This run uses the IHP SG13G2 PDK with a modified .lib file. The gates' delay, capacitance and power values were changed, so the results differ from those of the original IHP SG13G2. The other PDK files (.lef, .gds, wire RC) are unchanged.

File: src/rtl/decode_pkg.sv
// Shared encodings and the decoded-control struct for the ID stage.
package decode_pkg;

   localparam logic [5:0] OPC_RTYPE = 6'h00;
   localparam logic [5:0] OPC_J     = 6'h02;
   localparam logic [5:0] OPC_JAL   = 6'h03;
   localparam logic [5:0] OPC_BEQ   = 6'h04;
   localparam logic [5:0] OPC_ADDI  = 6'h08;
   localparam logic [5:0] OPC_SLTI  = 6'h0A;
   localparam logic [5:0] OPC_LW    = 6'h23;
   localparam logic [5:0] OPC_SW    = 6'h2B;

   localparam logic [5:0] FN_JR  = 6'h08;
   localparam logic [5:0] FN_ADD = 6'h20;
   localparam logic [5:0] FN_SUB = 6'h22;
   localparam logic [5:0] FN_AND = 6'h24;
   localparam logic [5:0] FN_OR  = 6'h25;
   localparam logic [5:0] FN_NOR = 6'h27;
   localparam logic [5:0] FN_SLT = 6'h2A;

   typedef enum logic [3:0] {
      ALU_AND  = 4'b0000,
      ALU_OR   = 4'b0001,
      ALU_ADD  = 4'b0010,
      ALU_SUB  = 4'b0110,
      ALU_SLT  = 4'b0111,
      ALU_NOR  = 4'b1100,
      ALU_NONE = 4'b1111
   } alu_op_e;

   typedef enum logic [1:0] {
      JMP_NONE = 2'b00,
      JMP_BEQ  = 2'b01,
      JMP_J    = 2'b10,
      JMP_JR   = 2'b11
   } jump_type_e;

   typedef enum logic [1:0] {
      RDS_ALU  = 2'b00,
      RDS_DMEM = 2'b01,
      RDS_LINK = 2'b10
   } reg_data_sel_e;

   typedef enum logic [1:0] {
      SSEL_NONE = 2'b00,
      SSEL_RS2  = 2'b01,
      SSEL_IMM  = 2'b11
   } ssel_e;

   // Width-independent decode result; imm/jump_addr/pc travel alongside it.
   typedef struct packed {
      jump_type_e    jump_type;
      logic          we_dmem;
      logic          we_regfile;
      alu_op_e       op;
      ssel_e         ssel;
      logic [4:0]    rs1_id;
      logic [4:0]    rs2_id;
      logic [4:0]    rdst_id;
      reg_data_sel_e reg_data_sel;
      logic          illegal;
      logic          is_load;
   } ctrl_t;

   function automatic ctrl_t ctrl_nop();
      ctrl_t c;
      c.jump_type    = JMP_NONE;
      c.we_dmem      = 1'b0;
      c.we_regfile   = 1'b0;
      c.op           = ALU_NONE;
      c.ssel         = SSEL_NONE;
      c.rs1_id       = 5'd0;
      c.rs2_id       = 5'd0;
      c.rdst_id      = 5'd0;
      c.reg_data_sel = RDS_ALU;
      c.illegal      = 1'b0;
      c.is_load      = 1'b0;
      return c;
   endfunction

endpackage

File: src/rtl/decode_stage_logic.sv
// Pure combinational instruction decoder: instruction + pc -> control, imm, target.
module decode_logic
   import decode_pkg::*;
#(
   parameter int DWIDTH   = 32,
   parameter int AWIDTH   = 32,
   parameter int LINK_REG = 31
) (
   input  logic [DWIDTH-1:0] instr,
   input  logic [AWIDTH-1:0] pc,
   output ctrl_t             ctrl,
   output logic [DWIDTH-1:0] imm,
   output logic [AWIDTH-1:0] jump_addr
);

   logic [5:0]        opc;
   logic [5:0]        fn;
   logic [4:0]        rs;
   logic [4:0]        rt;
   logic [4:0]        rd;
   logic [AWIDTH-1:0] pc4;
   logic [AWIDTH-1:0] br_off;
   logic [AWIDTH-1:0] j_tgt;

   assign opc    = instr[31:26];
   assign rs     = instr[25:21];
   assign rt     = instr[20:16];
   assign rd     = instr[15:11];
   assign fn     = instr[5:0];
   assign imm    = {{(DWIDTH-16){instr[15]}}, instr[15:0]};
   assign pc4    = pc + AWIDTH'(4);
   assign br_off = {{(AWIDTH-18){instr[15]}}, instr[15:0], 2'b00};

   // Region bits above 28 come from pc+4; works for any AWIDTH >= 28.
   always_comb begin
      j_tgt       = pc4;
      j_tgt[27:0] = {instr[25:0], 2'b00};
   end

   always_comb begin
      ctrl      = ctrl_nop();
      jump_addr = '0;
      if (instr != '0) begin
         case (opc)
            OPC_RTYPE: begin
               if (fn == FN_JR) begin
                  ctrl.jump_type = JMP_JR;
                  ctrl.rs1_id    = rs;
               end else begin
                  ctrl.we_regfile = 1'b1;
                  ctrl.ssel       = SSEL_RS2;
                  ctrl.rs1_id     = rs;
                  ctrl.rs2_id     = rt;
                  ctrl.rdst_id    = rd;
                  case (fn)
                     FN_ADD:  ctrl.op = ALU_ADD;
                     FN_SUB:  ctrl.op = ALU_SUB;
                     FN_AND:  ctrl.op = ALU_AND;
                     FN_OR:   ctrl.op = ALU_OR;
                     FN_NOR:  ctrl.op = ALU_NOR;
                     FN_SLT:  ctrl.op = ALU_SLT;
                     default: begin
                        ctrl         = ctrl_nop();
                        ctrl.illegal = 1'b1;
                     end
                  endcase
               end
            end
            OPC_ADDI, OPC_SLTI: begin
               ctrl.op         = (opc == OPC_ADDI) ? ALU_ADD : ALU_SLT;
               ctrl.ssel       = SSEL_IMM;
               ctrl.we_regfile = 1'b1;
               ctrl.rs1_id     = rs;
               ctrl.rdst_id    = rt;
            end
            OPC_LW: begin
               ctrl.op           = ALU_ADD;
               ctrl.ssel         = SSEL_IMM;
               ctrl.we_regfile   = 1'b1;
               ctrl.reg_data_sel = RDS_DMEM;
               ctrl.rs1_id       = rs;
               ctrl.rdst_id      = rt;
               ctrl.is_load      = 1'b1;
            end
            OPC_SW: begin
               ctrl.op      = ALU_ADD;
               ctrl.ssel    = SSEL_IMM;
               ctrl.we_dmem = 1'b1;
               ctrl.rs1_id  = rs;
               ctrl.rs2_id  = rt;
            end
            OPC_BEQ: begin
               ctrl.op        = ALU_SUB;
               ctrl.ssel      = SSEL_RS2;
               ctrl.jump_type = JMP_BEQ;
               ctrl.rs1_id    = rs;
               ctrl.rs2_id    = rt;
               jump_addr      = pc4 + br_off;
            end
            OPC_J, OPC_JAL: begin
               ctrl.jump_type = JMP_J;
               jump_addr      = j_tgt;
               if (opc == OPC_JAL) begin
                  ctrl.we_regfile   = 1'b1;
                  ctrl.rdst_id      = 5'(LINK_REG);
                  ctrl.reg_data_sel = RDS_LINK;
               end
            end
            default: ctrl.illegal = 1'b1;
         endcase
      end
   end

endmodule

File: src/rtl/decode_stage.sv
// ID stage: registered decode slot with valid/ready, load-use bubbling and flush.
module decode_stage
   import decode_pkg::*;
#(
   parameter int DWIDTH      = 32,
   parameter int AWIDTH      = 32,
   parameter int LINK_REG    = 31,
   parameter int EN_LOAD_USE = 1,
   parameter int CWIDTH      = 16
) (
   input  logic              clk,
   input  logic              rst,
   input  logic              flush,
   input  logic              in_valid,
   output logic              in_ready,
   input  logic [DWIDTH-1:0] in_instr,
   input  logic [AWIDTH-1:0] in_pc,
   output logic              out_valid,
   input  logic              out_ready,
   output logic [AWIDTH-1:0] out_pc,
   output logic [1:0]        jump_type,
   output logic [AWIDTH-1:0] jump_addr,
   output logic              we_dmem,
   output logic              we_regfile,
   output logic [3:0]        op,
   output logic [1:0]        ssel,
   output logic [DWIDTH-1:0] imm,
   output logic [4:0]        rs1_id,
   output logic [4:0]        rs2_id,
   output logic [4:0]        rdst_id,
   output logic [1:0]        reg_data_sel,
   output logic              illegal,
   output logic [CWIDTH-1:0] bubble_cnt
);

   ctrl_t             dec;
   ctrl_t             slot;
   logic [DWIDTH-1:0] dec_imm;
   logic [DWIDTH-1:0] slot_imm;
   logic [AWIDTH-1:0] dec_jaddr;
   logic [AWIDTH-1:0] slot_jaddr;
   logic [AWIDTH-1:0] slot_pc;
   logic              slot_valid;
   logic              hazard;
   logic [CWIDTH-1:0] cnt;

   decode_logic #(
      .DWIDTH  (DWIDTH),
      .AWIDTH  (AWIDTH),
      .LINK_REG(LINK_REG)
   ) u_dec (
      .instr    (in_instr),
      .pc       (in_pc),
      .ctrl     (dec),
      .imm      (dec_imm),
      .jump_addr(dec_jaddr)
   );

   // Unused source ids decode to 0, and a zero destination never matches.
   generate
      if (EN_LOAD_USE != 0) begin : g_hazard
         logic dep;
         assign dep    = (dec.rs1_id == slot.rdst_id) | (dec.rs2_id == slot.rdst_id);
         assign hazard = slot_valid & slot.is_load & (slot.rdst_id != 5'd0) & in_valid & dep;
      end else begin : g_no_hazard
         assign hazard = 1'b0;
      end
   endgenerate

   assign in_ready = flush | ((~slot_valid | out_ready) & ~hazard);

   always_ff @(posedge clk) begin
      if (rst) begin
         slot_valid <= 1'b0;
         slot       <= ctrl_nop();
         slot_imm   <= '0;
         slot_jaddr <= '0;
         slot_pc    <= '0;
         cnt        <= '0;
      end else if (flush) begin
         slot_valid <= 1'b0;
      end else if (in_valid & in_ready) begin
         slot_valid <= 1'b1;
         slot       <= dec;
         slot_imm   <= dec_imm;
         slot_jaddr <= dec_jaddr;
         slot_pc    <= in_pc;
      end else if (out_ready) begin
         slot_valid <= 1'b0;
         if (hazard && cnt != '1)
            cnt <= cnt + CWIDTH'(1);
      end
   end

   assign out_valid    = slot_valid;
   assign out_pc       = slot_pc;
   assign jump_type    = slot.jump_type;
   assign jump_addr    = slot_jaddr;
   assign we_dmem      = slot.we_dmem;
   assign we_regfile   = slot.we_regfile;
   assign op           = slot.op;
   assign ssel         = slot.ssel;
   assign imm          = slot_imm;
   assign rs1_id       = slot.rs1_id;
   assign rs2_id       = slot.rs2_id;
   assign rdst_id      = slot.rdst_id;
   assign reg_data_sel = slot.reg_data_sel;
   assign illegal      = slot.illegal;
   assign bubble_cnt   = cnt;

endmodule

File: config.mk
export PLATFORM = ihp-sg13g2
export DESIGN_NAME = decode_stage
export DESIGN_NICKNAME = d
export VERILOG_FILES = /design/src/rtl/decode_pkg.sv /design/src/rtl/decode_stage_logic.sv /design/src/rtl/decode_stage.sv
export SDC_FILE = /design/constraint.sdc
export NUM_CORES = 1
export LEC_CHECK = 0
export BUFFER_PORTS_ARGS = -buffer_cell sg13g2_buf_2
export CORE_MARGIN = 25
export CORE_UTILIZATION = 45
export CTS_CLUSTER_DIAMETER = 120
export DETAILED_ROUTE_END_ITERATION = 10
export GPL_TIMING_DRIVEN = 1
export LIB_FILES = /design/modified/sg13g2_stdcell_typ_1p20V_25C.lib
export PLACE_DENSITY = 0.74
export SKIP_LAST_GASP = 1
export SYNTH_ARGS = -nofsm -noshare
export SYNTH_HDL_FRONTEND = slang
export SYNTH_SLANG_ARGS = --single-unit
File: constraint.sdc
create_clock -name clk -period 6.3 [get_ports clk]
set_input_delay 0.63 -clock clk [delete_from_list [all_inputs] [get_ports clk]]
set_output_delay 0.63 -clock clk [all_outputs]
set_load 0.03 [all_outputs]
File: ihp-sg13g2_excerpts/config.mk
# From ihp-sg13g2/config.mk (excerpt)
# The design's config.mk overrides what is set with ?=.
export DONT_USE_CELLS += \
sg13g2_lgcp_1 \
sg13g2_sighold \
sg13g2_slgcp_1 \
sg13g2_dfrbp_2
export IO_PLACER_V ?= Metal2
export IO_PLACER_H ?= Metal3
export CORE_MARGIN ?= 17.5
export PLACE_DENSITY ?= 0.65
export MIN_ROUTING_LAYER    ?= Metal2
export MAX_ROUTING_LAYER    ?= Metal5
File: ihp-sg13g2_excerpts/tech.lef
# From ihp-sg13g2/lef/sg13g2_tech.lef (excerpt)
LAYER Metal2
  TYPE ROUTING ;
  DIRECTION VERTICAL ;
  PITCH 0.48 ;
  WIDTH 0.20 ;
END Metal2
LAYER Metal3
  TYPE ROUTING ;
  DIRECTION HORIZONTAL ;
  PITCH 0.42 ;
  WIDTH 0.20 ;
END Metal3
LAYER Metal4
  TYPE ROUTING ;
  DIRECTION VERTICAL ;
  PITCH 0.48 ;
  WIDTH 0.20 ;
END Metal4
LAYER Metal5
  TYPE ROUTING ;
  DIRECTION HORIZONTAL ;
  PITCH 0.42 ;
  WIDTH 0.20 ;
END Metal5
# From ihp-sg13g2/lef/sg13g2_stdcell.lef (excerpt)
SITE CoreSite
  CLASS CORE ;
  SIZE 0.48 BY 3.78 ;
END CoreSite
File: ihp-sg13g2_excerpts/setRC.tcl
# From ihp-sg13g2/setRC.tcl (excerpt)
# kohm/um and pF/um, for estimates until the routed wires are extracted.
set_layer_rc -layer Metal2 -resistance 2.53519E-03 -capacitance 1.69121E-04
set_layer_rc -layer Metal3 -resistance 1.54329E-03 -capacitance 1.82832E-04
set_layer_rc -layer Metal4 -resistance 6.31424E-04 -capacitance 1.66454E-04
set_layer_rc -layer Metal5 -resistance 6.84051E-04 -capacitance 8.57431E-05
set_wire_rc -signal -resistance 2.07259E-03 -capacitance 1.73072E-04
set_wire_rc -clock -resistance 2.48603E-03 -capacitance 1.44812E-04
File: ihp-sg13g2_excerpts/modified/cells.lib
/* Modified .lib (not the original IHP SG13G2 values) */
/* Excerpt of the modified library that the flow read. Cells: for some kinds of gate, the type with
   the most total area after synthesis (run 1). It also covers part of the worst setup path after
   synthesis (run 1). Some of that path's arcs have their delay table, with only the index points
   near the path's slews and loads. Of an arc's conditions, only those that set its delay on the
   path are kept. Further tables are examples, with their first few index points only. Other cells,
   attributes and tables are omitted. */
/* /design/modified/sg13g2_stdcell_typ_1p20V_25C.lib (modified) */
library (sg13g2_stdcell_typ_1p20V_25C) {
  delay_model : table_lookup;
  capacitive_load_unit (1,pf);
  leakage_power_unit : "1pW";
  time_unit : "1ns";
  voltage_unit : "1V";
  nom_voltage : 1.2;
  power_lut_template (POWER_7x7ds1) {
    variable_1 : input_transition_time;
    variable_2 : total_output_net_capacitance;
  }
  lu_table_template (TIMING_DELAY_7x7ds1) {
    variable_1 : input_net_transition;
    variable_2 : total_output_net_capacitance;
  }
  power_lut_template (passive_POWER_7x1ds1) {
    variable_1 : input_transition_time;
  }
  cell (sg13g2_a21oi_1) {
    area : 9.072;
    cell_leakage_power : 114.477;
    pin (Y) {
      direction : "output";
      function : "!((A1*A2)+B1)";
      internal_power () {
        related_pin : "B1";
        rise_power (POWER_7x7ds1) {
          index_1 ("0.0186, 0.0966, 0.174");
          index_2 ("0.001, 0.0234, 0.039");
          values ( \
            "0.00352765, 0.00423149, 0.00416656", \
            "0.00343414, 0.00384002, 0.00391557", \
            "0.00367638, 0.0037196, 0.0038132" \
          );
        }
      }
    }
    pin (A1) {
      direction : "input";
      capacitance : 0.002381;
      rise_capacitance : 0.00235888;
      fall_capacitance : 0.00240312;
    }
    pin (A2) {
      direction : "input";
      capacitance : 0.0024091;
      rise_capacitance : 0.0024457;
      fall_capacitance : 0.0023725;
    }
    pin (B1) {
      direction : "input";
      capacitance : 0.00227385;
      rise_capacitance : 0.00232955;
      fall_capacitance : 0.00221815;
    }
  }
  cell (sg13g2_a221oi_1) {
    area : 14.5152;
    pin (Y) {
      direction : "output";
      function : "!((A1*A2)+(B1*B2)+C1)";
      timing () {
        related_pin : "A2";
        timing_sense : negative_unate;
        timing_type : combinational;
        when : "(A1 * B1 * !B2 * !C1)";
        cell_rise (TIMING_DELAY_7x7ds1) {
          index_1 ("0.0186, 0.0966, 0.174");
          index_2 ("0.001, 0.0234");
          values ( \
            "0.201656, 0.541074", \
            "0.25311, 0.594665", \
            "0.288065, 0.634477" \
          );
        }
      }
    }
    pin (A1) {
      direction : "input";
      capacitance : 0.00234357;
      rise_capacitance : 0.00232359;
      fall_capacitance : 0.00236356;
    }
    pin (A2) {
      direction : "input";
      capacitance : 0.00237195;
      rise_capacitance : 0.0024101;
      fall_capacitance : 0.00233381;
    }
    pin (B1) {
      direction : "input";
      capacitance : 0.00231038;
      rise_capacitance : 0.00230381;
      fall_capacitance : 0.00231695;
    }
    pin (B2) {
      direction : "input";
      capacitance : 0.00238627;
      rise_capacitance : 0.00243735;
      fall_capacitance : 0.00233519;
    }
    pin (C1) {
      direction : "input";
      capacitance : 0.00225616;
      rise_capacitance : 0.00231736;
      fall_capacitance : 0.00219496;
    }
  }
  cell (sg13g2_and3_1) {
    area : 12.7008;
    cell_leakage_power : 214.127;
    pin (X) {
      direction : "output";
      function : "(A*B*C)";
      timing () {
        related_pin : "A";
        timing_sense : positive_unate;
        timing_type : combinational;
        cell_rise (TIMING_DELAY_7x7ds1) {
          index_1 ("0.0186, 0.0966, 0.174");
          index_2 ("0.001, 0.0234, 0.039");
          values ( \
            "0.133053, 0.244952, 0.310017", \
            "0.180116, 0.292771, 0.358262", \
            "0.214377, 0.329303, 0.394827" \
          );
        }
      }
    }
    pin (A) {
      direction : "input";
      capacitance : 0.00182572;
      rise_capacitance : 0.00182059;
      fall_capacitance : 0.00183084;
    }
    pin (B) {
      direction : "input";
      capacitance : 0.00181038;
      rise_capacitance : 0.0018407;
      fall_capacitance : 0.00178005;
    }
    pin (C) {
      direction : "input";
      capacitance : 0.00181619;
      rise_capacitance : 0.00185516;
      fall_capacitance : 0.00177721;
    }
  }
  cell (sg13g2_buf_1) {
    area : 7.2576;
    cell_leakage_power : 137.896;
    pin (X) {
      direction : "output";
      function : "A";
    }
    pin (A) {
      direction : "input";
      capacitance : 0.00183335;
      rise_capacitance : 0.00185711;
      fall_capacitance : 0.00180958;
    }
  }
  cell (sg13g2_buf_8) {
    area : 23.5872;
    pin (X) {
      direction : "output";
      function : "A";
      timing () {
        related_pin : "A";
        timing_sense : positive_unate;
        timing_type : combinational;
        cell_rise (TIMING_DELAY_7x7ds1) {
          index_1 ("0.0186, 0.0966, 0.174, 0.3294");
          index_2 ("0.001, 0.1872");
          values ( \
            "0.0972145, 0.223957", \
            "0.163001, 0.291789", \
            "0.2058, 0.338005", \
            "0.267689, 0.407659" \
          );
        }
      }
    }
    pin (A) {
      direction : "input";
      capacitance : 0.00693828;
      rise_capacitance : 0.00705417;
      fall_capacitance : 0.0068224;
    }
  }
  cell (sg13g2_dfrbpq_1) {
    area : 48.9888;
    cell_leakage_power : 643.25;
    pin (Q) {
      direction : "output";
      function : "IQ";
      timing () {
        related_pin : "CLK";
        timing_sense : non_unate;
        timing_type : rising_edge;
        cell_rise (TIMING_DELAY_7x7ds1) {
          index_1 ("0.0186, 0.0966");
          index_2 ("0.001, 0.0234, 0.039");
          values ( \
            "0.218837, 0.310178, 0.370821", \
            "0.271436, 0.363583, 0.424388" \
          );
        }
      }
    }
    pin (CLK) {
      direction : "input";
      capacitance : 0.00218805;
      rise_capacitance : 0.00234579;
      fall_capacitance : 0.00200402;
      internal_power () {
        rise_power (passive_POWER_7x1ds1) {
          index_1 ("0.0186, 0.0966, 0.174");
          values ( \
            "0.0108259, 0.0104473, 0.0104732" \
          );
        }
      }
    }
    pin (D) {
      direction : "input";
      capacitance : 0.0011215;
      rise_capacitance : 0.00111353;
      fall_capacitance : 0.00112948;
    }
    pin (RESET_B) {
      direction : "input";
      capacitance : 0.00401846;
      rise_capacitance : 0.00402631;
      fall_capacitance : 0.00401192;
    }
    ff (IQ,IQN) {
      clear : "RESET_B'";
      clocked_on : "CLK";
      next_state : "D";
    }
  }
  cell (sg13g2_inv_1) {
    area : 5.4432;
    cell_leakage_power : 97.0249;
    pin (Y) {
      direction : "output";
      function : "!(A)";
      timing () {
        related_pin : "A";
        timing_sense : negative_unate;
        timing_type : combinational;
        cell_rise (TIMING_DELAY_7x7ds1) {
          index_1 ("0.0186, 0.0966");
          index_2 ("0.001, 0.0234");
          values ( \
            "0.0335205, 0.138382", \
            "0.0649284, 0.207628" \
          );
        }
      }
    }
    pin (A) {
      direction : "input";
      capacitance : 0.00215059;
      rise_capacitance : 0.0021894;
      fall_capacitance : 0.00211178;
    }
  }
  cell (sg13g2_mux2_1) {
    area : 18.144;
    cell_leakage_power : 295.607;
    pin (X) {
      direction : "output";
      function : "(!S*A0)+(S*A1)";
      timing () {
        related_pin : "S";
        timing_sense : negative_unate;
        timing_type : combinational;
        when : "(A0 * !A1)";
        cell_fall (TIMING_DELAY_7x7ds1) {
          index_1 ("0.0186, 0.0966, 0.174");
          index_2 ("0.001, 0.0234, 0.039");
          values ( \
            "0.160784, 0.237433, 0.279341", \
            "0.199511, 0.276077, 0.318125", \
            "0.224189, 0.300617, 0.342839" \
          );
        }
      }
    }
    pin (A0) {
      direction : "input";
      capacitance : 0.00264152;
      rise_capacitance : 0.00268186;
      fall_capacitance : 0.00260118;
    }
    pin (A1) {
      direction : "input";
      capacitance : 0.00274038;
      rise_capacitance : 0.00278056;
      fall_capacitance : 0.0027002;
    }
    pin (S) {
      direction : "input";
      capacitance : 0.00479779;
      rise_capacitance : 0.00484176;
      fall_capacitance : 0.00475383;
    }
  }
  cell (sg13g2_nand2_1) {
    area : 7.2576;
    cell_leakage_power : 134.868;
    pin (Y) {
      direction : "output";
      function : "!(A*B)";
      internal_power () {
        related_pin : "B";
        rise_power (POWER_7x7ds1) {
          index_1 ("0.0186, 0.0966, 0.174");
          index_2 ("0.001, 0.0234");
          values ( \
            "0.00241687, 0.00259967", \
            "0.00222786, 0.00243101", \
            "0.002372, 0.0023546" \
          );
        }
      }
    }
    pin (A) {
      direction : "input";
      capacitance : 0.00202015;
      rise_capacitance : 0.00204935;
      fall_capacitance : 0.00199095;
    }
    pin (B) {
      direction : "input";
      capacitance : 0.00208468;
      rise_capacitance : 0.00216722;
      fall_capacitance : 0.00200214;
    }
  }
  cell (sg13g2_nand4_1) {
    area : 10.8864;
    pin (Y) {
      direction : "output";
      function : "!(A*B*C*D)";
      timing () {
        related_pin : "D";
        timing_sense : negative_unate;
        timing_type : combinational;
        cell_fall (TIMING_DELAY_7x7ds1) {
          index_1 ("0.0186, 0.0966");
          index_2 ("0.001, 0.0234, 0.039");
          values ( \
            "0.0970589, 0.305241, 0.448624", \
            "0.127289, 0.339282, 0.483087" \
          );
        }
      }
    }
    pin (A) {
      direction : "input";
      capacitance : 0.00200972;
      rise_capacitance : 0.00203173;
      fall_capacitance : 0.00198771;
    }
    pin (B) {
      direction : "input";
      capacitance : 0.00210724;
      rise_capacitance : 0.00217489;
      fall_capacitance : 0.00203958;
    }
    pin (C) {
      direction : "input";
      capacitance : 0.00212035;
      rise_capacitance : 0.00219689;
      fall_capacitance : 0.0020438;
    }
    pin (D) {
      direction : "input";
      capacitance : 0.00209954;
      rise_capacitance : 0.00218489;
      fall_capacitance : 0.00201419;
    }
  }
  cell (sg13g2_nor2_1) {
    area : 7.2576;
    cell_leakage_power : 116.922;
    pin (Y) {
      direction : "output";
      function : "!(A+B)";
    }
    pin (A) {
      direction : "input";
      capacitance : 0.00270621;
      rise_capacitance : 0.00268084;
      fall_capacitance : 0.00273157;
    }
    pin (B) {
      direction : "input";
      capacitance : 0.00259796;
      rise_capacitance : 0.00266357;
      fall_capacitance : 0.00253235;
    }
  }
  cell (sg13g2_nor4_2) {
    area : 21.7728;
    pin (Y) {
      direction : "output";
      function : "!(A+B+C+D)";
      timing () {
        related_pin : "A";
        timing_sense : negative_unate;
        timing_type : combinational;
        cell_rise (TIMING_DELAY_7x7ds1) {
          index_1 ("0.0186, 0.0966");
          index_2 ("0.001, 0.0468, 0.078");
          values ( \
            "0.125661, 0.436309, 0.644658", \
            "0.154426, 0.465696, 0.674793" \
          );
        }
      }
    }
    pin (A) {
      direction : "input";
      capacitance : 0.0051254;
      rise_capacitance : 0.00506619;
      fall_capacitance : 0.00518461;
    }
    pin (B) {
      direction : "input";
      capacitance : 0.00508827;
      rise_capacitance : 0.00507283;
      fall_capacitance : 0.00510371;
    }
    pin (C) {
      direction : "input";
      capacitance : 0.00504813;
      rise_capacitance : 0.00507313;
      fall_capacitance : 0.00502313;
    }
    pin (D) {
      direction : "input";
      capacitance : 0.00492523;
      rise_capacitance : 0.00508963;
      fall_capacitance : 0.00476084;
    }
  }
  cell (sg13g2_o21ai_1) {
    area : 9.072;
    cell_leakage_power : 173.497;
    pin (Y) {
      direction : "output";
      function : "!((A1+A2)*B1)";
      timing () {
        related_pin : "A1";
        timing_sense : negative_unate;
        timing_type : combinational;
        cell_rise (TIMING_DELAY_7x7ds1) {
          index_1 ("0.0186, 0.0966");
          index_2 ("0.001, 0.0234");
          values ( \
            "0.0768677, 0.257171", \
            "0.109651, 0.294437" \
          );
        }
      }
    }
    pin (A1) {
      direction : "input";
      capacitance : 0.00310183;
      rise_capacitance : 0.00318705;
      fall_capacitance : 0.00301661;
    }
    pin (A2) {
      direction : "input";
      capacitance : 0.00307335;
      rise_capacitance : 0.00324534;
      fall_capacitance : 0.00290137;
    }
    pin (B1) {
      direction : "input";
      capacitance : 0.00295286;
      rise_capacitance : 0.00303565;
      fall_capacitance : 0.00287007;
    }
  }
  cell (sg13g2_or3_1) {
    area : 12.7008;
    cell_leakage_power : 186.542;
    pin (X) {
      direction : "output";
      function : "(A+B+C)";
      timing () {
        related_pin : "A";
        timing_sense : positive_unate;
        timing_type : combinational;
        cell_rise (TIMING_DELAY_7x7ds1) {
          index_1 ("0.0186, 0.0966");
          index_2 ("0.001, 0.0234, 0.039");
          values ( \
            "0.0671387, 0.137485, 0.182943", \
            "0.10966, 0.180416, 0.225833" \
          );
        }
      }
    }
    pin (A) {
      direction : "input";
      capacitance : 0.00256829;
      rise_capacitance : 0.00257876;
      fall_capacitance : 0.00255782;
    }
    pin (B) {
      direction : "input";
      capacitance : 0.00250235;
      rise_capacitance : 0.00253874;
      fall_capacitance : 0.00246597;
    }
    pin (C) {
      direction : "input";
      capacitance : 0.00237905;
      rise_capacitance : 0.0024744;
      fall_capacitance : 0.00228371;
    }
  }
  cell (sg13g2_tiehi) {
    area : 7.2576;
    cell_leakage_power : 65.6147;
    pin (L_HI) {
      direction : "output";
      function : "1";
    }
  }
  cell (sg13g2_xnor2_1) {
    area : 14.5152;
    cell_leakage_power : 266.831;
    pin (Y) {
      direction : "output";
      function : "!(A^B)";
      timing () {
        related_pin : "B";
        timing_sense : positive_unate;
        timing_type : combinational;
        when : "A";
        cell_fall (TIMING_DELAY_7x7ds1) {
          index_1 ("0.0186, 0.0966, 0.174");
          index_2 ("0.001, 0.0234, 0.039");
          values ( \
            "0.103593, 0.234994, 0.326609", \
            "0.1497, 0.284574, 0.376507", \
            "0.179637, 0.316178, 0.408079" \
          );
        }
      }
    }
    pin (A) {
      direction : "input";
      capacitance : 0.00477852;
      rise_capacitance : 0.00480673;
      fall_capacitance : 0.00475031;
    }
    pin (B) {
      direction : "input";
      capacitance : 0.00432506;
      rise_capacitance : 0.00434317;
      fall_capacitance : 0.00430696;
    }
  }
}
The following results are with the modified .lib, not the original.
After elaboration in Yosys (flattened, before gate mapping)

Index checks and enable logic that the tools add are counted.

Logic and storage cells: 88
Output and inout bits: 142
Bits of input ports: 69
Register bits: 126

Mux-type cells: 24
Reduce and logical (&&, ||, !) cells: 15
Add/subtract/negate cells: 3
Bitwise operators: 13
Equal/unequal tests: 17

Operators by type and width:

| cell                                                                  | count |
|---|---|
| 32-bit case mux with 2 select lines                                   | 1 |
| 6-bit equality test, second input constant                            | 8 |
| 11-bit case mux with 4 select lines                                   | 1 |
| 32-bit by 3-bit adder with 32-bit output, second input constant       | 1 |
| 32-bit adder                                                          | 1 |
| 32-bit 2-to-1 mux                                                     | 1 |
| 32-bit nonzero test                                                   | 1 |
| 29-bit 2-to-1 mux                                                     | 1 |
| 4-bit case mux with 6 select lines                                    | 1 |
| 20-bit 2-to-1 mux                                                     | 1 |
| 6-bit by 4-bit equality test with 1-bit output, second input constant | 3 |
| 16-bit by 1-bit adder with 16-bit output, second input constant       | 1 |
| 16-bit != test, second input constant                                 | 1 |
| 5-bit case mux with 3 select lines                                    | 1 |
| 14-bit 2-to-1 mux                                                     | 1 |
| 7-bit 2-to-1 mux                                                      | 2 |
| 6-bit by 2-bit equality test with 1-bit output, second input constant | 2 |
| 2-bit case mux with 3 select lines                                    | 2 |
| 5-bit equality test                                                   | 2 |
| 5-bit case mux with 2 select lines                                    | 1 |
| 2-bit OR reduction                                                    | 5 |
| 7-bit OR reduction                                                    | 1 |
| 1-bit AND                                                             | 6 |
| 6-bit by 3-bit equality test with 1-bit output, second input constant | 1 |
| other kinds (16)                                                      | 26 |

Longest topological paths before layout

Gate-level depths: netlist (run 1).

Word-level depth: 15
Mapped depth: 18
Gate-level depth less buffers: 12

Cells and area by module

A second synthesis (run 1) with hierarchy kept.

Cells, all modules: 1209
Area, all modules: 18901.7 um^2

Modules (own cells, without submodules):

| module       | seq. area each (um^2) | times used | cells an instance | area each (um^2) |
|---|---|---|---|---|
| decode_stage | 6956.4                | 1          | 566               | 12347.0 |
| decode_logic | 0.0                   | 1          | 643               | 6554.7 |

Least setup slack after synthesis (run 1)

OpenSTA, ideal clock, no wires.

Path kind: input port to flip-flop
From: input port in_pc[5]
To: register slot_jaddr[23], in the netlist jump_addr[23]
Required time: 6.109 ns
Setup slack: 2.557 ns
Buffers on the path: 6
Stages: 17
Arrival: 3.552 ns
Library setup time: 0.191 ns
Cell sequence: buf_8 -> nand4_1 -> buf_4 -> buf_8 -> nor4_2 -> buf_8 -> a22oi_1 -> a221oi_1 -> a21oi_1 -> a221oi_1 -> buf_4 -> buf_16 -> nand2_2 -> a22oi_1 -> mux2_1 -> xnor2_1 -> a21oi_1

Longest elaborated chain between the ends: 4

Ends and longest elaborated chain:

| what                                     | line                     | source |
|---|---|---|
| start, declared                          | decode_stage.sv:17       | `input logic [AWIDTH-1:0] in_pc,` |
| 32-bit by 3-bit adder with 32-bit output | decode_stage_logic.sv:31 | `assign pc4 = pc + AWIDTH'(4);` |
| 32-bit adder                             | decode_stage_logic.sv:98 | `jump_addr = pc4 + br_off;` |
| 32-bit case mux with 2 select lines      | decode_stage_logic.sv:44 | `case (opc)` |
| 32-bit 2-to-1 mux                        | decode_stage_logic.sv:43 | `if (instr != '0) begin` |
| end signal, assigned                     | decode_stage.sv:86       | `slot_jaddr <= dec_jaddr;` |
| end, declared                            | decode_stage.sv:41       | `logic [AWIDTH-1:0] slot_jaddr;` |

No other way between the ends.
A chain may end at the register's enable or synchronous reset.

Final worst setup path (run 1)

From: input port in_pc[5]
To: register slot_jaddr[31], in the netlist jump_addr[31]

Longest elaborated chain between the ends: 4

Ends and longest elaborated chain:

| what                                         | line |
|---|---|
| 32-bit by 3-bit adder with 32-bit output (*) | decode_stage_logic.sv:31 |
| 32-bit adder                                 | decode_stage_logic.sv:98 |
| 32-bit case mux with 2 select lines (*)      | decode_stage_logic.sv:44 |
| 32-bit 2-to-1 mux (*)                        | decode_stage_logic.sv:43 |

Every way passes the cells marked *; elsewhere a longest branch is shown, timed or not.

Cells and area after synthesis (run 1), for the excerpt's cell types

Cells by type:

| library cell                  | count | area (um^2) |
|---|---|---|
| dfrbpq_1                      | 125   | 6123.6 |
| a21oi_1                       | 144   | 1306.4 |
| nand2_1                       | 174   | 1262.8 |
| buf_1                         | 113   | 820.1 |
| nor2_1                        | 104   | 754.8 |
| o21ai_1                       | 79    | 716.7 |
| xnor2_1                       | 43    | 624.2 |
| a221oi_1                      | 31    | 450.0 |
| mux2_1                        | 12    | 217.7 |
| nand4_1                       | 20    | 217.7 |
| buf_8                         | 9     | 212.3 |
| inv_1                         | 38    | 206.8 |
| and3_1                        | 15    | 190.5 |
| or3_1                         | 13    | 165.1 |
| nor4_2                        | 3     | 65.3 |
| tiehi                         | 1     | 7.3 |
| types not in the excerpt (19) | 323   | 3406.8 |
| all cells                     | 1247  | 16748.1 |

Slew, load and delay along the worst setup path after synthesis (run 1)

OpenSTA, ideal clock, no wires.

Path kind: input port to flip-flop
Arrival at the input port: 0.6300 ns

Arcs:

| library cell | pins  | edge in and out | input slew (ns) | load (pF) | cell delay (ns) | output arrival (ns) |
|---|---|---|---|---|---|---|
| buf_8        | A->X  | rise->rise      | 0.0000          | 0.0187    | 0.0936          | 0.7236 |
| nand4_1      | D->Y  | rise->fall      | 0.0384          | 0.0029    | 0.1222          | 0.8457 |
| buf_4        | A->X  | fall->fall      | 0.0856          | 0.0120    | 0.1780          | 1.0237 |
| buf_8        | A->X  | fall->fall      | 0.0463          | 0.0330    | 0.1524          | 1.1761 |
| nor4_2       | A->Y  | fall->rise      | 0.0500          | 0.0091    | 0.1922          | 1.3684 |
| buf_8        | A->X  | rise->rise      | 0.1689          | 0.0227    | 0.2184          | 1.5868 |
| a22oi_1      | A2->Y | rise->fall      | 0.0556          | 0.0024    | 0.1168          | 1.7035 |
| a221oi_1     | A1->Y | fall->rise      | 0.1112          | 0.0024    | 0.2570          | 1.9605 |
| a21oi_1      | A1->Y | rise->fall      | 0.1702          | 0.0023    | 0.1588          | 2.1193 |
| a221oi_1     | A2->Y | fall->rise      | 0.1039          | 0.0031    | 0.2889          | 2.4082 |
| buf_4        | A->X  | rise->rise      | 0.1877          | 0.0249    | 0.2898          | 2.6980 |
| buf_16       | A->X  | rise->rise      | 0.0852          | 0.0343    | 0.1649          | 2.8629 |
| nand2_2      | A->Y  | rise->fall      | 0.0444          | 0.0068    | 0.0566          | 2.9195 |
| a22oi_1      | B1->Y | fall->rise      | 0.0530          | 0.0048    | 0.1591          | 3.0787 |
| mux2_1       | S->X  | rise->fall      | 0.1442          | 0.0043    | 0.2260          | 3.3046 |
| xnor2_1      | B->Y  | fall->fall      | 0.0466          | 0.0024    | 0.1283          | 3.4330 |
| a21oi_1      | A2->Y | fall->rise      | 0.0586          | 0.0011    | 0.1192          | 3.5521 |

Arrival: 3.5521 ns
Required time: 6.1093 ns
Setup slack: 2.5572 ns

The following results are with the modified .lib, not the original.
==> results of run 1 <==
## cell families after synthesis
logic type / after synthesis / share of synthesized area (%)
simple gates: 557 / 29.3
compound gates: 287 / 17.1
buf+inv: 198 / 9.84
flops: 125 / 36.6
xor+xnor: 67 / 5.81
mux: 12 / 1.30
other cells: 1 / 0.0433
## synthesized netlist by cell type, types with 24 or more instances
cell type,n,area (um2)
a21oi_1,144,1310
a221oi_1,31,450
buf_1,113,820
buf_2,32,290
dfrbpq_1,125,6120
inv_1,38,207
nand2_1,174,1260
nand3_1,52,472
nor2_1,104,755
nor3_1,52,472
nor4_1,26,283
o21ai_1,79,717
xnor2_1,43,624
xor2_1,24,348
## state kept, by name, summed over array words and instances (netlist names)
register      cells
jump_addr        32
out_pc           32
bubble_cnt       16
imm              16
rdst_id           5
rs1_id            5
rs2_id            5
op                4
jump_type         2
reg_data_sel      2
ssel              2
illegal           1
out_valid         1
we_dmem           1
we_regfile        1
## final cells by class
| cell class | instances | area, um2 |
|---|---|---|
| multi-input cells | 923 | 8970 |
| clock inverters | 3 | 16.3 |
| inverters | 38 | 207 |
| tie cells | 125 | 907 |
| flip-flops and latches | 125 | 6120 |
| repair buffers | 324 | 2730 |
| clock buffers | 49 | 1500 |
| fillers | 2113 | 15900 |
## worst paths after layout
| kind | to | cells past startpoint | slack, ns |
|---|---|---|---|
| max | jump_addr[31] | 16 | 1.66 |
| max reg2reg | jump_addr[22] | 13 | 2.83 |
| min reg2reg | jump_addr[18] | 2 | 0.42 |
| min | out_pc[5] | 3 | 0.26 |
## worst max-delay path, stage by stage
cell,delay [ns]
buf_2,0.09
buf_1,0.25
nand4_1,0.48
buf_1,0.40
nor2_1,0.26
nand3b_1,0.15
nand4_1,0.15
or3_1,0.21
or4_1,0.23
a221oi_1,0.67
buf_1,0.53
a21oi_1,0.30
nand3b_1,0.23
o21ai_1,0.17
mux2_1,0.22
a21oi_1,0.10
## power groups by stage
stage | Sequential [uW] | Clock [uW] | Combinational, uW
6_report | 1090 | 1150 | 273
5_1_grt | 1090 | 1200 | 299
4_1_cts | 1080 | 1160 | 270
3_5_place_dp | 1100 | 0 | 269
3_3_place_gp | 1100 | 0 | 265
2_1_floorplan | 1120 | 0 | 167
## metal layers
| layer | wire length (um) | vias to the layer above |
|---|---|---|
| Metal1 | - | 4910 |
| Metal2 | 21900 | 4425 |
| Metal3 | 21300 | 308 |
| Metal5 | 28 | - |
| Metal4 | 1790 | 7 |
## metrics by stage
step,total power [uW],hold WS [ns],setup WS [ns],cells
finish,2510,0.263,1.66,1587
global route,2590,0.210,1.34,1587
CTS,2510,0.233,1.84,1587
detailed placement,1370,0.403,1.17,1535
global placement,1360,0.398,1.36,1535
floorplan,1290,0.513,2.56,1371
==> metrics.md, run 1 <==
| Metric | Value |
|---|---|
| Status | finished with violations |
| Failing checks | fanout limit |
| Grt Metal3 use | 16.8% |
| RSZ-0062 raised after global routing | no |
| Reg2reg start | rdst_id[1] |
| CP Launch Type | input pin |
| Number of port buffers | 210 |
| Max clock buf depth | 3 |
| LEAKAGE | 1.28 uW |
| Max-fanout violation count | 1 |
| Tot GR Track Use | 9.89% |
| Htree depth | 5 |
| Die width | 243 um |
| Final setup viols | 0 |
| Vias | 9,650 |
| CP startpoint | in_pc[5] |
| Ports | 211 |
| Total Wirelength | 45.0 mm |
| Sequential element share of the synthesized area | 36.6% |
| Tightest Hold Check Type | in2reg |
| IR drop worst, VDD | 4.53 mV |
| Core Region | 36,400 um2 |
| Commonest cells after routing, fill and taps aside | 211 x buf_2, 174 x nand2_1, 144 x a21oi_1 |
| Initial antenna violation count | 0 |
| Post-CTS Hold Buffers | 0 |
| Final Max Slew Viols | 0 |
| Postcts setup bufs | 0 |
| Crit path max fanout | 8 |
| Fin crit period | 4.64 ns |
| Resize count post-CTS | 0 |
| Flop pwr share | 43.3% |
| Vias per cell | 6.08 |
| Worst-Margin Slew | 0.758 ns |
| CP Capture Type | flip-flop |
| Setup Skew | 0.0117 ns |
| Cells after Synth | 1,247 |
| Design area | 20,500 um2 |
| Setup TNS | 0 ns |
| HPWL after DPL | 36.6 mm |
| Syn avg cell area | 13.4 um2 |
| CTS tree | built |
| Metal2 GRT Util | 23.2% |
| Clock slew at reported path FFs | 0.04 ns |
| Synth Flop Type | dfrbpq_1 |
| Clock latency on the worst-skew pair | 0.66 ns |
| DRC | 0 |
| Die area | 59,000 um2 |
| Row count | 50 |
| Vias in the first global route | 9,722 |
| N_diodes | 0 |
| Die Y | 243 um |
| Initial drt markers | 538 |
| Final period util | 73.6% |
| Min-delay src | in_pc[5] |
| CP Class | in2reg |
| Placed cell area | 18,900 um2 |
| Internal Power | 2060 uW |
| Commonest non-fill, non-tap cell in the layout | buf_2 |
| CP Data Arrival Time | 5.09 ns |
| Post-DRT Antenna Nets | 0 |
| Synth-to-Final Area Change | 22.2% |
| Clock sink count | 125 |
| GRT overflow | 0 |
| Top Usage Layer GRT | Metal2 |
| Comb pwr share | 10.9% |
| Switching pwr | 449 uW |
| #FFs+latches synth | 125 |
| Hold Fails Final Rpt | 0 |
| Initial Util | 46.0% |
| Clock buffer count from CTS | 49 |
| First-pass iteration count of the detailed router | 5 |
| Gpl congestion | 0.585 |
| Sw Ratio | 17.9% |
| Synthesized cell area | 16,700 um2 |
| Max Cap Viol | 0 |
| WP data required | 6.75 ns |
| WL/cell | 28.4 um |
| Rel. slew slack | 69.8% |
| Fmax | 216 MHz |
| Share of cells above drive strength 1 | 16.8% |
| Ys Warns | 1 |
| Clock network fraction of total power | 45.8% |
| Well Taps | 0 |
| Pwr/cell area | 122 nW/um2 |
| First-pass GRT wire length | 67.2 mm |
| Post-synth cell types | 35 |
| Cell chosen for the clock root | buf_8 |
| GR Util Metal4 | 0.245% |
| Largest net degree at the start of global routing | 17 |
| Layout Nets | 1,655 |
| Post-layout util | 56.2% |
Power figures use the tool's default switching activity.
==> inputs of run 2 (changes only) <==
- PLACE_DENSITY: 0.74 -> 0.77
- clock period: 6.3 -> 4.05 ns (I/O delays scaled with it)
The following results are with the modified .lib, not the original.
==> metrics.md, run 2 (synthesis gave the netlist of run 1 again) <==
| Metric | Value |
|---|---|
| Pwr/cell area | 187 nW/um2 (was 122 nW/um2) |
| Cell chosen for the clock root | buf_8 (unchanged) |
| Fmax | 279 MHz |
| Metal2 WL | 22.8 mm (was 21.9 mm) |
| CP Data Arrival Time | 4.03 ns (was 5.09 ns) |
| CTS tree | built (unchanged) |
| Tightest Hold Check Type | in2reg (unchanged) |
| Largest net degree at the start of global routing | 17 (unchanged) |
| N_diodes | 0 (unchanged) |
| Die area | 59,000 um2 (unchanged) |
| Share of cells above drive strength 1 | 17.1% (was 16.8%) |
| Metal3 WL | 21.0 mm (was 21.3 mm) |
| First-pass GRT wire length | 68.5 mm (was 67.2 mm) |
| Rel. slew slack | 66.4% (was 69.8%) |
| CP Class | in2reg (unchanged) |
| Total Wirelength | 46.2 mm (was 45.0 mm) |
| Max clock buf depth | 3 (unchanged) |
| Fin crit period | 3.58 ns |
| Setup TNS | 0 ns (unchanged) |
| R2R depth | 13 (unchanged) |
| Initial antenna violation count | 0 (unchanged) |
| Worst Hold Endpoint | out_pc[0] (was out_pc[5]) |
| Tot GR Track Use | 10.1% (was 9.89%) |
| Postcts setup bufs | 0 (unchanged) |
| Gpl congestion | 0.593 (was 0.585) |
| Row count | 50 (unchanged) |
| Initial drt markers | 621 (was 538) |
| Vias | 10,000 (was 9,650) |
| Final setup viols | 0 (unchanged) |
| Max Cap Viol | 0 (unchanged) |
| HPWL after DPL | 37.3 mm (was 36.6 mm) |
| Vias in the first global route | 9,801 (was 9,722) |
| IR drop worst, VDD | 4.25 mV (was 4.53 mV) |
| Initial Util | 46.0% (unchanged) |
| Commonest non-fill, non-tap cell in the layout | buf_2 (unchanged) |
| Clock sink count | 125 (unchanged) |
| Hold Fails Final Rpt | 0 (unchanged) |
| Clock latency on the worst-skew pair | 0.66 ns (about the same) |
| # fillers | 2,074 (was 2,113) |
| Die width | 243 um (unchanged) |
| CP Launch Type | input pin (unchanged) |
| Post-CTS Hold Buffers | 0 (unchanged) |
| Highest metal used | Metal4 (was Metal5) |
| RSZ-0062 raised after global routing | no (unchanged) |
| Worst-Margin Slew | 0.841 ns (was 0.758 ns) |
| Crit path max fanout | 8 (unchanged) |
| Setup Skew | 0.0132 ns (was 0.0117 ns) |
| Status | finished with violations (unchanged) |
| CP startpoint | in_pc[2] (was in_pc[5]) |
| First-pass iteration count of the detailed router | 5 (unchanged) |
| WL/cell | 28.2 um (was 28.4 um) |
| Clock slew at reported path FFs | 0.04 ns (about the same) |
| Design area | 20,900 um2 (was 20,500 um2) |
| Ports | 211 (unchanged) |
| Min-delay src | in_pc[0] (was in_pc[5]) |
| CP Capture Type | flip-flop (unchanged) |
| Hold Slack | 0.0404 ns (was 0.263 ns) |
| Vias per cell | 6.11 (was 6.08) |
| Number of port buffers | 210 (unchanged) |
| Post-DRT Antenna Nets | 0 (unchanged) |
| Setup slack, reg-to-reg | 1.19 ns (was 2.83 ns) |
| Resize count post-CTS | 0 (unchanged) |
| WP data required | 4.50 ns (was 6.75 ns) |
| GRT overflow | 0 (unchanged) |
| Clock buffer count from CTS | 49 (unchanged) |
| Synth-to-Final Area Change | 24.6% (was 22.2%) |
| Failing checks | fanout limit (unchanged) |
| LEAKAGE | 1.26 uW (was 1.28 uW) |
| DRC | 0 (unchanged) |
| DR WL Metal4 | 2.36 mm (was 1.79 mm) |
| Die Y | 243 um (unchanged) |
| Final Max Slew Viols | 0 (unchanged) |
| Commonest cells after routing, fill and taps aside | 224 x buf_2, 174 x nand2_1, 150 x buf_1 (was 211 x buf_2, 174 x nand2_1, 144 x a21oi_1) |
| Cell count of the worst hold path | 3 (unchanged) |
| Layout Nets | 1,706 (was 1,655) |
| Final period util | 88.4% |
| Reg2reg start | rdst_id[1] (unchanged) |
| Core Region | 36,400 um2 (unchanged) |
| Max-fanout violation count | 1 (unchanged) |
| Well Taps | 0 (unchanged) |
| Placed cell area | 19,300 um2 (was 18,900 um2) |
| Reg-to-Reg End | out_pc[11] (was jump_addr[22]) |
| Htree depth | 5 (unchanged) |
## run 2: stage by stage
| step | total power, uW | util [%] | setup WS (ns) | instances |
|---|---|---|---|---|
| after floorplan | 2000 | - | 0.532 | 1371 |
| after global placement | 2130 | 53.1 | -0.0212 | 1585 |
| after detailed placement | 2140 | 53.1 | -0.142 | 1585 |
| after CTS | 3910 | 57.3 | 0.495 | 1637 |
| after global routing | 4030 | 57.4 | 0.115 | 1638 |
| final | 3900 | 57.4 | 0.469 | 1638 |
## run 2: how the worst max path moves through the flow
stage | to | slack (ns) | cells past startpoint
after floorplan | jump_addr[23] | 0.53 | 17
after global placement | jump_addr[29] | -0.02 | 18
after detailed placement | jump_addr[23] | -0.14 | 18
after CTS | jump_addr[23] | 0.50 | 18
after global routing | jump_addr[27] | 0.11 | 18
final | jump_addr[23] | 0.47 | 18
## run 2: cell type report
| class | count | area [um2] | share of cell area [%] |
|---|---|---|---|
| clock buffer | 49 | 1500 | 7.21 |
| clock inverter | 3 | 16.3 | 0.0783 |
| inverter | 38 | 207 | 0.991 |
| multi-input combinational | 923 | 8970 | 43.0 |
| sequential | 125 | 6120 | 29.3 |
| tie | 125 | 907 | 4.35 |
| timing repair buffer | 375 | 3140 | 15.0 |
## run 2: routing by layer
metal	global-route usage [%]	up-vias
Metal2	25.0	4585
Metal5	0	-
Metal1	-	5013
Metal3	16.1	408
Metal4	0.311	0
## run 2: power breakdown
group	switching, uW	internal [uW]
Combinational	260	177
Clock	422	1360
Sequential	12.3	1680
Total	695	3210
## run 2: worst max-delay path: stages
cell and delay, ns:
buf_2 0.16, nand4_1 0.20, buf_2 0.28, buf_2 0.25, nor2_1 0.16, buf_1 0.20, nand3b_1 0.10, nand4_1 0.14
or3_1 0.20, or4_1 0.22, a221oi_1 0.26, buf_2 0.31, buf_1 0.28, nand2_2 0.11, a22oi_1 0.19, mux2_1 0.25
xnor2_1 0.16, a21oi_1 0.16
==> inputs of run 3 (changes only) <==
- CORE_UTILIZATION: 45 -> 46
- PLACE_DENSITY: 0.77 -> 0.78
The following results are with the modified .lib, not the original.
==> metrics.md, run 3 (synthesis gave the netlist of run 1 again) <==
| Metric | Value |
|---|---|
| Number of port buffers | 210 (unchanged) |
| Min-delay src | in_pc[0] (unchanged) |
| CP Class | in2reg (unchanged) |
| Pwr/cell area | 188 nW/um2 (was 187 nW/um2) |
| Gpl congestion | 0.607 (was 0.593) |
| Switching pwr | 704 uW (was 695 uW) |
| Well Taps | 0 (unchanged) |
| Vias | 9,877 (was 10,000) |
| WL/cell | 28.1 um (was 28.2 um) |
| Failing checks | fanout limit (unchanged) |
| First-pass iteration count of the detailed router | 5 (unchanged) |
| Total Wirelength | 45.5 mm (was 46.2 mm) |
| Die Y | 241 um (was 243 um) |
| Worst-Margin Slew | 0.601 ns (was 0.841 ns) |
| Setup slack, reg-to-reg | 1.12 ns (was 1.19 ns) |
| Commonest cells after routing, fill and taps aside | 223 x buf_2, 174 x nand2_1, 144 x a21oi_1 (was 224 x buf_2, 174 x nand2_1, 150 x buf_1) |
| Vias in the first global route | 9,625 (was 9,801) |
| Tightest Hold Check Type | in2reg (unchanged) |
| Hold Fails Final Rpt | 0 (unchanged) |
| Hold Slack | 0.0507 ns (was 0.0404 ns) |
| Resize count post-CTS | 0 (unchanged) |
| Post-DRT Antenna Nets | 0 (unchanged) |
| CP Launch Type | input pin (unchanged) |
| Status | finished with violations (unchanged) |
| GRT overflow | 0 (unchanged) |
| Cell count of the worst hold path | 3 (unchanged) |
| Reg-to-Reg End | out_pc[10] (was out_pc[11]) |
| Initial antenna violation count | 0 (unchanged) |
| Die area | 58,000 um2 (was 59,000 um2) |
| Commonest non-fill, non-tap cell in the layout | buf_2 (unchanged) |
| Share of cells above drive strength 1 | 17.2% (was 17.1%) |
| Clock sink count | 125 (unchanged) |
| Clock buffer count from CTS | 49 (unchanged) |
| GR Util Metal4 | 0.344% (was 0.311%) |
| Row count | 50 (unchanged) |
| Core Region | 35,900 um2 (was 36,400 um2) |
| Clock network fraction of total power | 45.8% (was 45.6%) |
| Post-CTS Hold Buffers | 1 (was 0) |
| Final Max Slew Viols | 0 (unchanged) |
| Die width | 241 um (was 243 um) |
| Reg2reg start | rdst_id[1] (unchanged) |
| Largest net degree at the start of global routing | 17 (unchanged) |
| Ports | 211 (unchanged) |
| Max Cap Viol | 0 (unchanged) |
| Grt Metal3 use | 16.4% (was 16.1%) |
| RSZ-0062 raised after global routing | no (unchanged) |
| CP Data Arrival Time | 4.04 ns (was 4.03 ns) |
| Flop pwr share | 43.2% (about the same) |
| Htree depth | 5 (unchanged) |
| N_diodes | 0 (unchanged) |
| IR drop worst, VDD | 7.50 mV (was 4.25 mV) |
| Worst Hold Endpoint | jump_addr[0] (was out_pc[0]) |
| Max-fanout violation count | 1 (unchanged) |
| Layout Cells excl Fill | 1,623 (was 1,638) |
| Rel. slew slack | 76.0% (was 66.4%) |
| Metal2 WL | 22.4 mm (was 22.8 mm) |
| Crit path max fanout | 8 (unchanged) |
| Clock slew at reported path FFs | 0.04 ns (about the same) |
| Layout Nets | 1,691 (was 1,706) |
| Synth-to-Final Area Change | 23.9% (was 24.6%) |
| Initial drt markers | 738 (was 621) |
| HPWL after DPL | 36.8 mm (was 37.3 mm) |
| WP data required | 4.51 ns (was 4.50 ns) |
| Metal2 GRT Util | 24.6% (was 25.0%) |
| Postcts setup bufs | 0 (unchanged) |
| Vias per cell | 6.09 (was 6.11) |
| LEAKAGE | 1.23 uW (was 1.26 uW) |
| R2R depth | 13 (unchanged) |
| DR WL Metal4 | 2.23 mm (was 2.36 mm) |
| CTS tree | built (unchanged) |
| Post-Place Cells | 1,570 (was 1,585) |
| Setup Skew | 0.0209 ns (was 0.0132 ns) |
| Top Usage Layer GRT | Metal2 (unchanged) |
| First-pass GRT wire length | 67.9 mm (was 68.5 mm) |
| DRC | 0 (unchanged) |
| Comb pwr share | 11.0% (was 11.2%) |
| Internal Power | 3200 uW (was 3210 uW) |
| Clock latency on the worst-skew pair | 0.67 ns (was 0.66 ns) |
| Cell chosen for the clock root | buf_8 (unchanged) |
| Metal3 WL | 20.8 mm (was 21.0 mm) |
| Sw Ratio | 18.0% (was 17.8%) |
| Max clock buf depth | 3 (unchanged) |
| Tot GR Track Use | 10.1% (about the same) |
| Fmax | 279 MHz (about the same) |
| CP startpoint | in_pc[5] (was in_pc[2]) |
| Fin crit period | 3.58 ns (about the same) |
| # fillers | 2,050 (was 2,074) |
| CP Capture Type | flip-flop (unchanged) |
| Final setup viols | 0 (unchanged) |
| Initial Util | 46.6% (was 46.0%) |
| Final period util | 88.4% (about the same) |
run 3: worst max path at each step:
stage / end / slack [ns] / depth (start not counted)
after global routing: jump_addr[29] / 0.26 / 17
after floorplan: jump_addr[23] / 0.53 / 17
after detailed placement: jump_addr[29] / -0.02 / 17
after global placement: jump_addr[30] / 0.05 / 17
final: jump_addr[29] / 0.47 / 17
after CTS: jump_addr[29] / 0.57 / 17
run 3: routing by layer:
metal   part of all wire (%)  up-vias
Metal5                  0.11        -
Metal1                     -     4986
Metal4                   4.9        9
Metal3                    46      348
Metal2                    49     4534
run 3: layout make-up:
cell class	count	area [um2]	area share, %
sequential	125	6120	29.5
timing repair buffer	360	3030	14.6
clock inverter	3	16.3	0.0787
multi-input combinational	923	8970	43.2
tie	125	907	4.37
clock buffer	49	1500	7.25
inverter	38	207	0.997
run 3: power by group through the flow:
stage | registers (uW) | logic, uW | clock network [uW]
2_1_floorplan | 1750 | 259 | 0
3_3_place_gp | 1710 | 417 | 0
3_5_place_dp | 1710 | 424 | 0
4_1_cts | 1690 | 427 | 1800
5_1_grt | 1690 | 473 | 1870
6_report | 1690 | 432 | 1790
run 3: through the flow:
| step | setup slack, ns | setup TNS [ns] | power [uW] | util, % | area (um2) |
|---|---|---|---|---|---|
| 2_1_floorplan | 0.532 | 0 | 2000 | - | 17600 |
| 3_3_place_gp | 0.0528 | 0 | 2130 | 53.5 | 19200 |
| 3_5_place_dp | -0.0162 | -0.0296 | 2130 | 53.5 | 19200 |
| 4_1_cts | 0.575 | 0 | 3910 | 57.8 | 20800 |
| 5_1_grt | 0.258 | 0 | 4030 | 57.8 | 20800 |
| 6_report | 0.468 | 0 | 3910 | 57.8 | 20800 |
run 3: critical path: stages:
cell	delay [ns]
buf_2	0.11
nand4_1	0.18
buf_1	0.32
buf_1	0.29
nor2_1	0.20
a21oi_1	0.12
o21ai_1	0.13
a22oi_1	0.26
or4_1	0.26
a221oi_1	0.28
buf_2	0.34
buf_1	0.27
a21oi_2	0.20
nor3_1	0.23
and3_1	0.25
o21ai_1	0.07
a21oi_1	0.12
